File: src/rtl/stall_ctrl_pkg.sv
// Shared types and defaults for the pipeline stall controller.
// FSM state encoding plus default watchdog and counter sizes.
package stall_ctrl_pkg;

    typedef enum logic {
        RUN      = 1'b0,
        MEM_WAIT = 1'b1
    } stall_state_e;

    localparam int MEM_TIMEOUT_DEFAULT    = 255;
    localparam int PERF_CNT_WIDTH_DEFAULT = 32;

endpackage

File: src/rtl/stall_perf_counters.sv
// Pair of free-running event counters with synchronous active-low clear.
// Only instantiated when STALL_PERF_CNT_EN is defined.
module stall_perf_counters #(
    parameter int WIDTH = 32
) (
    input  logic             clk,
    input  logic             rst_n,
    input  logic             i_inc_stall,
    input  logic             i_inc_flush,
    output logic [WIDTH-1:0] o_stall_cnt,
    output logic [WIDTH-1:0] o_flush_cnt
);

    logic [WIDTH-1:0] r_stall_cnt;
    logic [WIDTH-1:0] r_flush_cnt;

    // Count enabled cycles; overflow wraps naturally
    always_ff @(posedge clk) begin
        if (!rst_n) begin
            r_stall_cnt <= {WIDTH{1'b0}};
            r_flush_cnt <= {WIDTH{1'b0}};
        end else begin
            if (i_inc_stall) begin
                r_stall_cnt <= r_stall_cnt + {{(WIDTH-1){1'b0}}, 1'b1};
            end else begin
                r_stall_cnt <= r_stall_cnt;
            end
            if (i_inc_flush) begin
                r_flush_cnt <= r_flush_cnt + {{(WIDTH-1){1'b0}}, 1'b1};
            end else begin
                r_flush_cnt <= r_flush_cnt;
            end
        end
    end

    assign o_stall_cnt = r_stall_cnt;
    assign o_flush_cnt = r_flush_cnt;

endmodule

File: src/rtl/pipeline_stall_controller.sv
// Per-stage freeze/flush/bubble generation with memory-wait FSM and watchdog.
// Optional performance counters are built only when STALL_PERF_CNT_EN is defined.
module pipeline_stall_controller
    import stall_ctrl_pkg::*;
#(
    parameter int MEM_TIMEOUT    = MEM_TIMEOUT_DEFAULT,
    parameter int PERF_CNT_WIDTH = PERF_CNT_WIDTH_DEFAULT
) (
    input  logic                      clk,
    input  logic                      rst_n,
    input  logic                      hazard_detected,
    input  logic                      branch_taken,
    input  logic                      mem_req,
    input  logic                      mem_ready,
    output logic                      pc_freeze,
    output logic                      if_id_freeze,
    output logic                      if_id_flush,
    output logic                      id_exe_bubble,
    output logic                      id_exe_flush,
    output logic                      back_freeze,
    output logic                      mem_wait_state,
    output logic                      mem_timeout,
    output logic [PERF_CNT_WIDTH-1:0] stall_cycles,
    output logic [PERF_CNT_WIDTH-1:0] flush_count
);

    localparam int WAIT_W = $clog2(MEM_TIMEOUT + 1);
    localparam logic [WAIT_W-1:0] WAIT_MAX = WAIT_W'(MEM_TIMEOUT);
    // The counter reaches MEM_TIMEOUT on the same edge the error is raised
    localparam logic [WAIT_W-1:0] WAIT_ARM = WAIT_W'(MEM_TIMEOUT - 1);

    logic w_mem_stall;
    logic w_pc_freeze;
    logic w_if_id_freeze;
    logic w_if_id_flush;
    logic w_id_exe_bubble;
    logic w_id_exe_flush;
    logic w_back_freeze;

    stall_state_e      r_state;
    logic [WAIT_W-1:0] r_wait_cnt;
    logic              r_mem_timeout;

    assign w_mem_stall = mem_req & ~mem_ready;

    // Prioritised control decode: memory stall, then branch, then hazard
    always_comb begin
        w_pc_freeze     = 1'b0;
        w_if_id_freeze  = 1'b0;
        w_if_id_flush   = 1'b0;
        w_id_exe_bubble = 1'b0;
        w_id_exe_flush  = 1'b0;
        w_back_freeze   = 1'b0;
        if (!rst_n) begin
            w_pc_freeze = 1'b0;
        end else if (w_mem_stall) begin
            w_pc_freeze    = 1'b1;
            w_if_id_freeze = 1'b1;
            w_back_freeze  = 1'b1;
        end else if (branch_taken) begin
            w_if_id_flush  = 1'b1;
            w_id_exe_flush = 1'b1;
        end else if (hazard_detected) begin
            w_pc_freeze     = 1'b1;
            w_if_id_freeze  = 1'b1;
            w_id_exe_bubble = 1'b1;
        end else begin
            w_pc_freeze = 1'b0;
        end
    end

    // Memory-wait FSM with saturating watchdog and sticky timeout flag
    always_ff @(posedge clk) begin
        if (!rst_n) begin
            r_state       <= RUN;
            r_wait_cnt    <= {WAIT_W{1'b0}};
            r_mem_timeout <= 1'b0;
        end else begin
            case (r_state)
                RUN: begin
                    r_wait_cnt <= {WAIT_W{1'b0}};
                    if (w_mem_stall) begin
                        r_state <= MEM_WAIT;
                    end else begin
                        r_state <= RUN;
                    end
                end
                MEM_WAIT: begin
                    if (w_mem_stall) begin
                        r_state <= MEM_WAIT;
                        if (r_wait_cnt != WAIT_MAX) begin
                            r_wait_cnt <= r_wait_cnt + {{(WAIT_W-1){1'b0}}, 1'b1};
                        end else begin
                            r_wait_cnt <= r_wait_cnt;
                        end
                        if (r_wait_cnt >= WAIT_ARM) begin
                            r_mem_timeout <= 1'b1;
                        end else begin
                            r_mem_timeout <= r_mem_timeout;
                        end
                    end else begin
                        r_state    <= RUN;
                        r_wait_cnt <= {WAIT_W{1'b0}};
                    end
                end
                default: begin
                    r_state    <= RUN;
                    r_wait_cnt <= {WAIT_W{1'b0}};
                end
            endcase
        end
    end

    assign pc_freeze      = w_pc_freeze;
    assign if_id_freeze   = w_if_id_freeze;
    assign if_id_flush    = w_if_id_flush;
    assign id_exe_bubble  = w_id_exe_bubble;
    assign id_exe_flush   = w_id_exe_flush;
    assign back_freeze    = w_back_freeze;
    assign mem_wait_state = (r_state == MEM_WAIT);
    assign mem_timeout    = r_mem_timeout;

`ifdef STALL_PERF_CNT_EN
    stall_perf_counters #(
        .WIDTH(PERF_CNT_WIDTH)
    ) u_perf (
        .clk         (clk),
        .rst_n       (rst_n),
        .i_inc_stall (w_pc_freeze),
        .i_inc_flush (w_if_id_flush),
        .o_stall_cnt (stall_cycles),
        .o_flush_cnt (flush_count)
    );
`else
    assign stall_cycles = {PERF_CNT_WIDTH{1'b0}};
    assign flush_count  = {PERF_CNT_WIDTH{1'b0}};
`endif

endmodule

File: config.mk
export PLATFORM = asap7
export DESIGN_NAME = pipeline_stall_controller
export DESIGN_NICKNAME = d
export VERILOG_FILES = /design/src/rtl/stall_ctrl_pkg.sv /design/src/rtl/stall_perf_counters.sv /design/src/rtl/pipeline_stall_controller.sv
export SDC_FILE = /design/constraint.sdc
export NUM_CORES = 1
export LEC_CHECK = 0
export BUFFER_PORTS_ARGS = -buffer_cell BUFx4_ASAP7_75t_R
export CORE_UTILIZATION = 40
export CORNER = BC
export DETAILED_ROUTE_END_ITERATION = 10
export PLACE_DENSITY = 0.81
export SLEW_MARGIN = 40
export SYNTH_ARGS = -nofsm -noshare
export SYNTH_HDL_FRONTEND = slang
export SYNTH_SLANG_ARGS = --single-unit
File: constraint.sdc
# times in ps, capacitances in fF
create_clock -name clk -period 175 [get_ports clk]
set_input_delay 0 -clock clk [delete_from_list [all_inputs] [get_ports clk]]
set_output_delay 0 -clock clk [all_outputs]
set_load 10 [all_outputs]
== Word-level counts from Yosys, hierarchy flattened ==
Index checks and enable logic that the tools add are counted.
Storage, ports and cells
  flip-flop bits (word level): 10
  bits of input ports: 6
  output and inout bits: 72
  word-level logic and storage cells: 25
Operators by class
  add/subtract/negate cells: 1
  magnitude comparators: 1
  equal/unequal tests: 2
  mux-type cells: 14
  bitwise logic cells: 3
  reductions and logical operators: 1
Operators by type and width (number)
  $mux W8: 2
  $pmux W8 S2: 1
  $mux W1: 11
  $add A8 B1 Y8 const B: 1
  $ge A8 B8 Y1 const B: 1
  $ne A8 B8 Y1 const B: 1
  $ne A3 B2 Y1 const B: 1
  $reduce_and A3 Y1: 1
  $not A1 Y1: 2
  $and A1 B1 Y1: 1

== Depth between registers and ports, before layout ==
Gate-level depths: netlist (run 1).
  word-level depth: 4
  depth in mapped cells: 5
  depth with buffers taken out: 4

== Worst setup path after synthesis (run 1) ==
OpenSTA, ideal clock, no wires.
  path kind: register -> register
  from: reg r_wait_cnt[4]
  to: reg r_wait_cnt[4]
  setup time: 15.2 ps
  data arrival time: 147.6 ps
  required time: 159.8 ps
  path slack: 12.2 ps
  cell stages (with the launch flop): 5
  buffers on the path: 0
  clock period less this slack: 162.8 ps
  path through: DFFHQNx1 OR5x1 OR4x1 NAND2x1 AND3x2
Between the ends
  longest elaborated chain between the ends: 4
  elaborated cells between the ends (all ways): 6
  classes of those cells: 1 x add/sub; 2 x eq/ne; 3 x mux
RTL lines
  start, declared: RTL line pipeline_stall_controller.sv:41  | logic [WAIT_W-1:0] r_wait_cnt;
  start signal, assigned: RTL line pipeline_stall_controller.sv:76  | r_wait_cnt <= {WAIT_W{1'b0}};
  start signal, assigned: RTL line pipeline_stall_controller.sv:81  | r_wait_cnt <= {WAIT_W{1'b0}};
  start signal, assigned: RTL line pipeline_stall_controller.sv:92  | r_wait_cnt <= r_wait_cnt + {{(WAIT_W-1){1'b0}}, 1'b1};
  $add A8 B1 Y8: RTL line pipeline_stall_controller.sv:92
  $mux W8: RTL line pipeline_stall_controller.sv:91  | if (r_wait_cnt != WAIT_MAX) begin
  $mux W8: RTL line pipeline_stall_controller.sv:89  | if (w_mem_stall) begin
  $pmux W8 S2: RTL line pipeline_stall_controller.sv:79  | case (r_state)
Several ways; a longest one is shown, not always the timed one. The select of a mux whose other input is x is not followed.
A chain may end at the register's enable or synchronous reset.

== Final worst setup path (run 1) ==
  from: reg r_wait_cnt[5]
  to: reg r_wait_cnt[4]
Between the ends
  longest elaborated chain between the ends: 2
RTL lines (RTL line)
  $ne A8 B8 Y1: pipeline_stall_controller.sv:91
  $ne A3 B2 Y1 (no line)
Every way passes these cells.

==> out/results.txt, run 1 <==
Max FO, Critical Path - 5
P per Cell Area - 21,200 nW/um2
period utilization - 91.0%
RSZ-0062 raised after global routing - no
actual slew at the worst max-slew pin - 32.2 ps
Filler cells - 158
GRT overflow - 0
I/O pins - 78
Fin. Hold Viols - 0
Min-Delay Path Depth - 3
gr usage total - 4.58%
crit path max-delay cell type - OR5x1
row count - 19
routed wire length - 211 um
Slew HR - 89.9%
CTS max path bufs - 2
Cell variety after synth - 20
synth top area cells - BUFx2, DFFHQNx1, AND2x2
post-layout minimum cycle time - 159 ps
r2r setup slk - 16 ps
Layout Nets - 151
hold path endpoint - r_wait_cnt[7]
Worst-Skew Late Latency - 28 ps
most numerous cell in the Yosys netlist - BUFx2
chip height - 7.47 um
cell area after synthesis - 12.0 um2
Max-Cap Viols - 0
Setup CP Type - register to register
Root Driver - BUFx2
via count - 788
Core ar. - 27.7 um2
skew final - 1.40 ps
leakage power - 6.51 nW
Area Overhead vs Synth - 8.29%
clock slew at reported path FFs - 13 ps
Final ANT Viol Nets - 0
HP Start - rst_n
flops & latches, synth - 10
synth cell count leaders - BUFx2, DFFHQNx1, INVx1
status - finished, final reports clean
M3 WL post-DR - 92 um
critical path capture point type - register
post-CTS setup buffer count - 0
DR WL/cell - 1.17 um
Ant. Diodes - 0
CP required - 197 ps
total clock sinks - 10
router iterations before antenna repair - 2
first-pass GRT wire length - 334 um
Max Fclk - 6.28 GHz
Worst Reg-to-Reg Cells - 4
Cells after Synth - 125
cell taking the most area after synthesis - BUFx2
vias per cell - 4.35
Clock H-tree levels - 1
fin area - 12.9 um2
TritonCTS clock tree - built
Yosys warnings - 1
drt drc - 0
fraction of layout cells with a size suffix above 1 - 25.2%
crit path DAT - 181 ps
FF-to-FF End - r_wait_cnt[4]
post-synth top area share - 40.2%
Iter 0 DRT Violations - 12
routed wl M4 - 43 um
Initial Util - 43.2%
Synth async-reset ratio - 0%
Post-Syn Area per Cell - 0.0956 um2
vias in the first global route - 872
worst hold path type - input pin to register
cts bufs inserted - 3
I/O Buffers - 13
Die ar. - 55.8 um2
Critical Path Start Type - register
R2R Path Start - r_wait_cnt[5]
WL M2 - 52 um
maximum vdd drop - 7280 uV
setup violators final - 0
post-CTS resize count - 0
DP Area - 12.5 um2
Worst path max stage delay - 46 ps
register area share after synthesis - 24.4%
Hold Buf Count CTS - 3
DP HPWL - 192 um
critical-path cell list - OR5x1 > OR4x1 > NAND2x1 > AND3x2
routability congestion estimate - 0.492
fin. max-slew vios - 0
DIE WIDTH - 7.47 um
largest net degree at the start of global routing - 8
predominant post-synthesis flop cell - DFFHQNx1
Sum Neg Setup Slack - 0 ps
==> cell type report <==
| type | instances | area (um2) | area share, % |
|---|---|---|---|
| inverter | 8 | 0.350 | 2.70 |
| clock buffer | 3 | 0.219 | 1.69 |
| timing repair buffer | 20 | 1.90 | 14.6 |
| multi-input combinational | 38 | 3.66 | 28.3 |
| tap | 38 | 1.11 | 8.56 |
| sequential | 10 | 2.92 | 22.5 |
| tie | 64 | 2.80 | 21.6 |
==> cells by family after synthesis <==
kind of cell / Yosys count / synth area share (%)
compound gates: 8 / 6.71
other cells: 1 / 0.366
xor+xnor: 1 / 1.34
flops: 10 / 24.4
simple gates: 29 / 22.6
buf+inv: 76 / 44.6
==> metrics by stage <==
stage | cells | util (%) | total power, W | setup slack [ps] | hold WS [ps]
finish | 181 | 46.7 | 0.000275 | 15.7 | 2.01
global route | 181 | 46.7 | 0.000282 | 10.5 | 1.48
CTS | 181 | 46.7 | 0.000275 | 15.8 | 1.59
detailed placement | 175 | 45.2 | 0.000225 | 10.1 | 21.5
global placement | 175 | 45.2 | 0.000225 | 12.4 | 20.9
floorplan | 188 | - | 0.000248 | 12.2 | -0.538
==> power by group <==
part / total, W / internal (W) / switching [W]
clock network: 0.0000496 / 0.0000231 / 0.0000266
registers: 0.0000868 / 0.0000867 / 0.000000144
logic: 0.000138 / 0.0000119 / 0.000127
==> per-layer routing <==
metal / part of all wire (%) / global-route usage [%]
M3: 44 / 8.84
M5: 10 / 3.62
M6: 0 / 0
M7: 0 / 0
M2: 25 / 6.33
M4: 20 / 4.06
==> flip-flops by register name, summed over array words and instances, names as in the netlist <==
register and cells:
mem_wait_state 1, r_wait_cnt 8, mem_timeout 1
==> worst max-delay path: cells and delay by family (launching register included) <==
kind | cells | cell delay, ps
flops | 1 | 43
simple gates | 4 | 110
==> worst max-delay path by stage <==
stage | start | end | slack [ps] | depth (start not counted)
after global routing | r_wait_cnt[5] | r_wait_cnt[4] | 10 | 4
after detailed placement | r_wait_cnt[5] | r_wait_cnt[4] | 10 | 4
after floorplan | r_wait_cnt[4] | r_wait_cnt[4] | 12 | 4
final | r_wait_cnt[5] | r_wait_cnt[4] | 16 | 4
after CTS | r_wait_cnt[5] | r_wait_cnt[4] | 16 | 4
after global placement | r_wait_cnt[5] | r_wait_cnt[4] | 12 | 4
==> cell usage in the layout (no fill, tap or decap) <==
cell type,count
NAND2x1,5
AND4x1,2
BUFx4,13
DFFHQNx1,10
OR3x1,2
NOR2x1,3
AOI21x1,1
AND3x2,2
OR4x2,1
INVx1,8
OA211x2,1
OA21x2,3
BUFx2,6
OR4x1,3
AND2x2,5
TIELOx1,64
BUFx3,4
AO21x1,3
AND3x1,5
XNOR2x2,1
OR5x1,1
(Power assumes the default switching activity.)
==> run 2, diff against run 1 <==
--- a/config.mk
+++ b/config.mk
@@ -6,10 +6,11 @@
 export NUM_CORES = 1
 export LEC_CHECK = 0
 export BUFFER_PORTS_ARGS = -buffer_cell BUFx4_ASAP7_75t_R
-export CORE_UTILIZATION = 40
+export CORE_UTILIZATION = 43
 export CORNER = BC
 export DETAILED_ROUTE_END_ITERATION = 10
-export PLACE_DENSITY = 0.81
+export HOLD_SLACK_MARGIN = 6.0
+export PLACE_DENSITY = 0.86
 export SLEW_MARGIN = 40
 export SYNTH_ARGS = -nofsm -noshare
 export SYNTH_HDL_FRONTEND = slang
==> constraint.sdc (replaced) <==
# times in ps, capacitances in fF
create_clock -name clk -period 185 [get_ports clk]
set_input_delay 0 -clock clk [delete_from_list [all_inputs] [get_ports clk]]
set_output_delay 0 -clock clk [all_outputs]
set_load 10 [all_outputs]
==> out/results.txt, run 2 (synthesis results as in run 1) <==
post-CTS resize count - 0
most common cell after layout, fill and taps aside - TIELOx1
TritonCTS clock tree - built
via count - 832
post-layout minimum cycle time - 164 ps
Ant. Diodes - 0
r2r setup slk - 21 ps
drt drc - 0
leakage power - 6.60 nW
hold path endpoint - mem_wait_state
Worst path max stage delay - 46 ps
CTS max path bufs - 2
routed wl M4 - 48 um
Fin. Hold Viols - 0
total clock sinks - 10
WL M2 - 51 um
router iterations before antenna repair - 2
Setup CP Type - register to register
Sum Neg Setup Slack - 0 ps
Initial Util - 44.5%
Final WS setup - 20.6 ps
routability congestion estimate - 0.498
I/O pins - 78
critical path capture point type - register
Max FO, Critical Path - 5
Max Fclk - 6.08 GHz
Most flops, register - r_wait_cnt
critical-path cell list - OR5x1 > OR4x1 > NAND2x1 > AND3x2
RSZ-0062 raised after global routing - no
gr usage total - 4.86%
period utilization - 88.9%
GRT overflow - 0
Final ANT Viol Nets - 0
CP required - 207 ps
Worst Reg-to-Reg Cells - 4
vias per cell - 4.52
I/O Buffers - 13
vias in the first global route - 865
Critical Path Start Type - register
DP HPWL - 182 um
first-pass GRT wire length - 329 um
Hold Buf Count CTS - 6
crit path max-delay cell type - DFFHQNx1
largest net degree at the start of global routing - 8
DR WL/cell - 1.16 um
M3 WL post-DR - 74 um
Place WS - 17.1 ps
Min-Delay Path Depth - 4
Layout Nets - 153
Area Overhead vs Synth - 10.4%
HP Start - mem_ready
final core occ - 49.1%
setup violators final - 0
Max-Cap Viols - 0
maximum vdd drop - 5620 uV
clock slew at reported path FFs - 15 ps
Slew HR - 90.2%
Core ar. - 26.9 um2
skew final - 1.47 ps
worst hold path type - input pin to register
Root Driver - BUFx2
Die ar. - 52.9 um2
crit path DAT - 187 ps
fraction of layout cells with a size suffix above 1 - 26.7%
worst hold margin - 7.98 ps
Iter 0 DRT Violations - 10
chip height - 7.27 um
WP buf/inv - 0
max reg flops - 8
status - finished, final reports clean
cts bufs inserted - 3
Clock H-tree levels - 1
fin. max-slew vios - 0
actual slew at the worst max-slew pin - 31.3 ps
routed wire length - 214 um
most frequent cells in the layout - TIELOx1, BUFx4, DFFHQNx1
row count - 19
DIE WIDTH - 7.27 um
FF-to-FF End - r_wait_cnt[4]
Worst-Skew Late Latency - 29 ps
post-CTS setup buffer count - 0
R2R Path Start - r_wait_cnt[2]
P per Cell Area - 21,100 nW/um2
cell family with most CP delay - simple AND/OR/NAND/NOR gates
-- run 2: cell count changes in the layout (fill, tap and decap cells not counted), sizes merged --
| cell | change |
|---|---|
| BUF | +3 |
-- run 2: cell type report --
cell class,count,area [um2]
sequential,10,2.92
fill,171,13.7
tie,64,2.80
tap,38,1.11
timing repair buffer,22,2.03
inverter,8,0.350
multi-input combinational,38,3.66
clock buffer,4,0.335
-- run 2: worst min-delay path: cells and delay by family --
family                 cells  cell delay (ps)
buffers and inverters      3               36
and+or+nand+nor            1               14
-- run 2: worst max-delay path by stage --
stage | depth (start not counted) | slack [ps] | to | startpoint
after floorplan | 4 | 22 | r_wait_cnt[4] | r_wait_cnt[4]
after global placement | 4 | 21 | r_wait_cnt[4] | r_wait_cnt[2]
after detailed placement | 4 | 17 | r_wait_cnt[4] | r_wait_cnt[2]
after CTS | 4 | 21 | r_wait_cnt[4] | r_wait_cnt[2]
after global routing | 4 | 15 | r_wait_cnt[4] | r_wait_cnt[2]
final | 4 | 21 | r_wait_cnt[4] | r_wait_cnt[2]
-- run 2: power breakdown --
group | internal [W] | switching, W | total, W
logic | 0.0000119 | 0.000120 | 0.000132
registers | 0.0000817 | 0.000000136 | 0.0000819
clock network | 0.0000347 | 0.0000304 | 0.0000652
total | 0.000128 | 0.000151 | 0.000279
-- run 2: stage by stage --
| stage | std cells | instance area, um2 | power, W |
|---|---|---|---|
| floorplan | 188 | 14.7 | 0.000234 |
| global placement | 174 | 12.4 | 0.000213 |
| detailed placement | 174 | 12.4 | 0.000213 |
| CTS | 184 | 13.2 | 0.000278 |
| global route | 184 | 13.2 | 0.000286 |
| finish | 184 | 13.2 | 0.000279 |
-- run 2: routing by layer --
metal / vias to the layer above / track usage, % / part of all wire [%]
M5: 0 / 5.73 / 19
M7: - / 0 / 0
M6: 0 / 0 / 0
M3: 102 / 7.03 / 35
M1: 308 / - / -
M2: 379 / 7.25 / 24
M4: 43 / 5.04 / 22
==> run 3, diff against run 2 <==
--- a/config.mk
+++ b/config.mk
@@ -6,11 +6,11 @@
 export NUM_CORES = 1
 export LEC_CHECK = 0
 export BUFFER_PORTS_ARGS = -buffer_cell BUFx4_ASAP7_75t_R
-export CORE_UTILIZATION = 43
+export CORE_UTILIZATION = 37
 export CORNER = BC
 export DETAILED_ROUTE_END_ITERATION = 10
 export HOLD_SLACK_MARGIN = 6.0
-export PLACE_DENSITY = 0.86
+export PLACE_DENSITY = 0.76
 export SLEW_MARGIN = 40
 export SYNTH_ARGS = -nofsm -noshare
 export SYNTH_HDL_FRONTEND = slang
==> out/results.txt, run 3 (synthesis results as in run 1) <==
status - finished, final reports clean
Place WS - 17.9 ps
Critical Path Start Type - register
worst hold margin - 8.54 ps
router iterations before antenna repair - 3
DP HPWL - 191 um
Core ar. - 30.3 um2
Sum Neg Setup Slack - 0 ps
clock slew at reported path FFs - 15 ps
Max FO, Critical Path - 5
crit path DAT - 186 ps
gr busiest metal - M3
DIE WIDTH - 7.68 um
Seq pwr share - 29.5%
total clock sinks - 10
Net Sw Power - 0.000149 W
maximum vdd drop - 7130 uV
Setup CP Type - register to register
critical path capture point type - register
Reg area - 2.92 um2
Clock H-tree levels - 1
fraction of layout cells with a size suffix above 1 - 26.7%
Slew HR - 90.3%
most common cell after layout, fill and taps aside - TIELOx1
period utilization - 87.8%
TritonCTS clock tree - built
gr usage total - 4.42%
Non-Filler Instances - 186
cts bufs inserted - 3
M4 Use GR - 3.82%
Final WS setup - 22.6 ps
first-pass GRT wire length - 330 um
Initial Util - 39.4%
DP Area - 12.5 um2
Max Fclk - 6.16 GHz
fin. max-slew vios - 0
I/O Buffers - 13
Most flops, register - r_wait_cnt
largest net degree at the start of global routing - 8
Clk pwr share - 23.0%
post-CTS setup buffer count - 0
routed wire length - 213 um
sw frac - 53.8%
GRT overflow - 0
vias per cell - 4.22
routability congestion estimate - 0.502
chip height - 7.68 um
GRT M2 Usage - 6.28%
M3 Use GR - 7.34%
setup violators final - 0
DR WL/cell - 1.15 um
Ant. Diodes - 0
CP required - 209 ps
post-CTS resize count - 0
Final ANT Viol Nets - 0
Area Overhead vs Synth - 10.8%
worst hold path type - input pin to register
Fin. Hold Viols - 0
Int Pwr - 0.000128 W
vias in the first global route - 818
via count - 784
Iter 0 DRT Violations - 5
row count - 20
area of the multi-input gates - 3.66 um2
Worst-Skew Late Latency - 29 ps
Die ar. - 59.0 um2
skew final - 1.62 ps
CTS max path bufs - 2
post-layout minimum cycle time - 162 ps
Layout Nets - 153
Hold Buf Count CTS - 6
max reg flops - 8
I/O pins - 78
P per Cell Area - 21,000 nW/um2
placed cell count - 176
Logic pwr share - 47.4%
most frequent cells in the layout - TIELOx1, BUFx4, DFFHQNx1
Max-Cap Viols - 0
drt drc - 0
Filler cells - 178
fin area - 13.3 um2
actual slew at the worst max-slew pin - 31.0 ps
RSZ-0062 raised after global routing - no
leakage power - 6.60 nW
Root Driver - BUFx2
## run 3: cell counts in the layout (fill, tap and decap cells not counted)
No cell type changed its count.
## run 3: final timing paths
| check | from | endpoint | slack, ps | cells after the start |
|---|---|---|---|---|
| worst max-delay path | r_wait_cnt[2] | r_wait_cnt[4] | 23 | 4 |
| worst min-delay path | mem_ready | mem_wait_state | 9 | 4 |
| worst max register to register | r_wait_cnt[2] | r_wait_cnt[4] | 23 | 4 |
| worst min register to register | r_wait_cnt[6] | r_wait_cnt[6] | 45 | 2 |
## run 3: stage by stage
step / util (%) / total power, W
after floorplan: - / 0.000234
after global placement: 41.2 / 0.000213
after detailed placement: 41.2 / 0.000213
after CTS: 43.7 / 0.000277
after global routing: 43.7 / 0.000285
final: 43.7 / 0.000278
## run 3: power by group through the flow
stage,clock network (W),registers (W),logic [W]
floorplan,0,0.0000847,0.000150
global placement,0,0.0000847,0.000128
detailed placement,0,0.0000847,0.000128
CTS,0.0000648,0.0000819,0.000131
global route,0.0000688,0.0000818,0.000134
finish,0.0000640,0.0000819,0.000132
## run 3: worst max-delay path, cell delays in order (launching register included)
cell,delay [ps]
DFFHQNx1,46
OR5x1,46
OR4x1,33
NAND2x1,11
AND3x2,20
## run 3: routing by layer
layer  wire, um  up-vias
M7            0        -
M6            0        0
M5           36        0
M4           39       45
M3           82       90
M2           54      341
M1            -      308
## run 3: cell type report
| class | instances | share of cell area (%) |
|---|---|---|
| Multi-Input combinational cell | 38 | 27.6 |
| Timing Repair Buffer | 22 | 15.3 |
| Sequential cell | 10 | 22.0 |
| Tie cell | 64 | 21.1 |
| Tap cell | 40 | 8.80 |
| Inverter | 8 | 2.64 |
| Clock buffer | 4 | 2.53 |
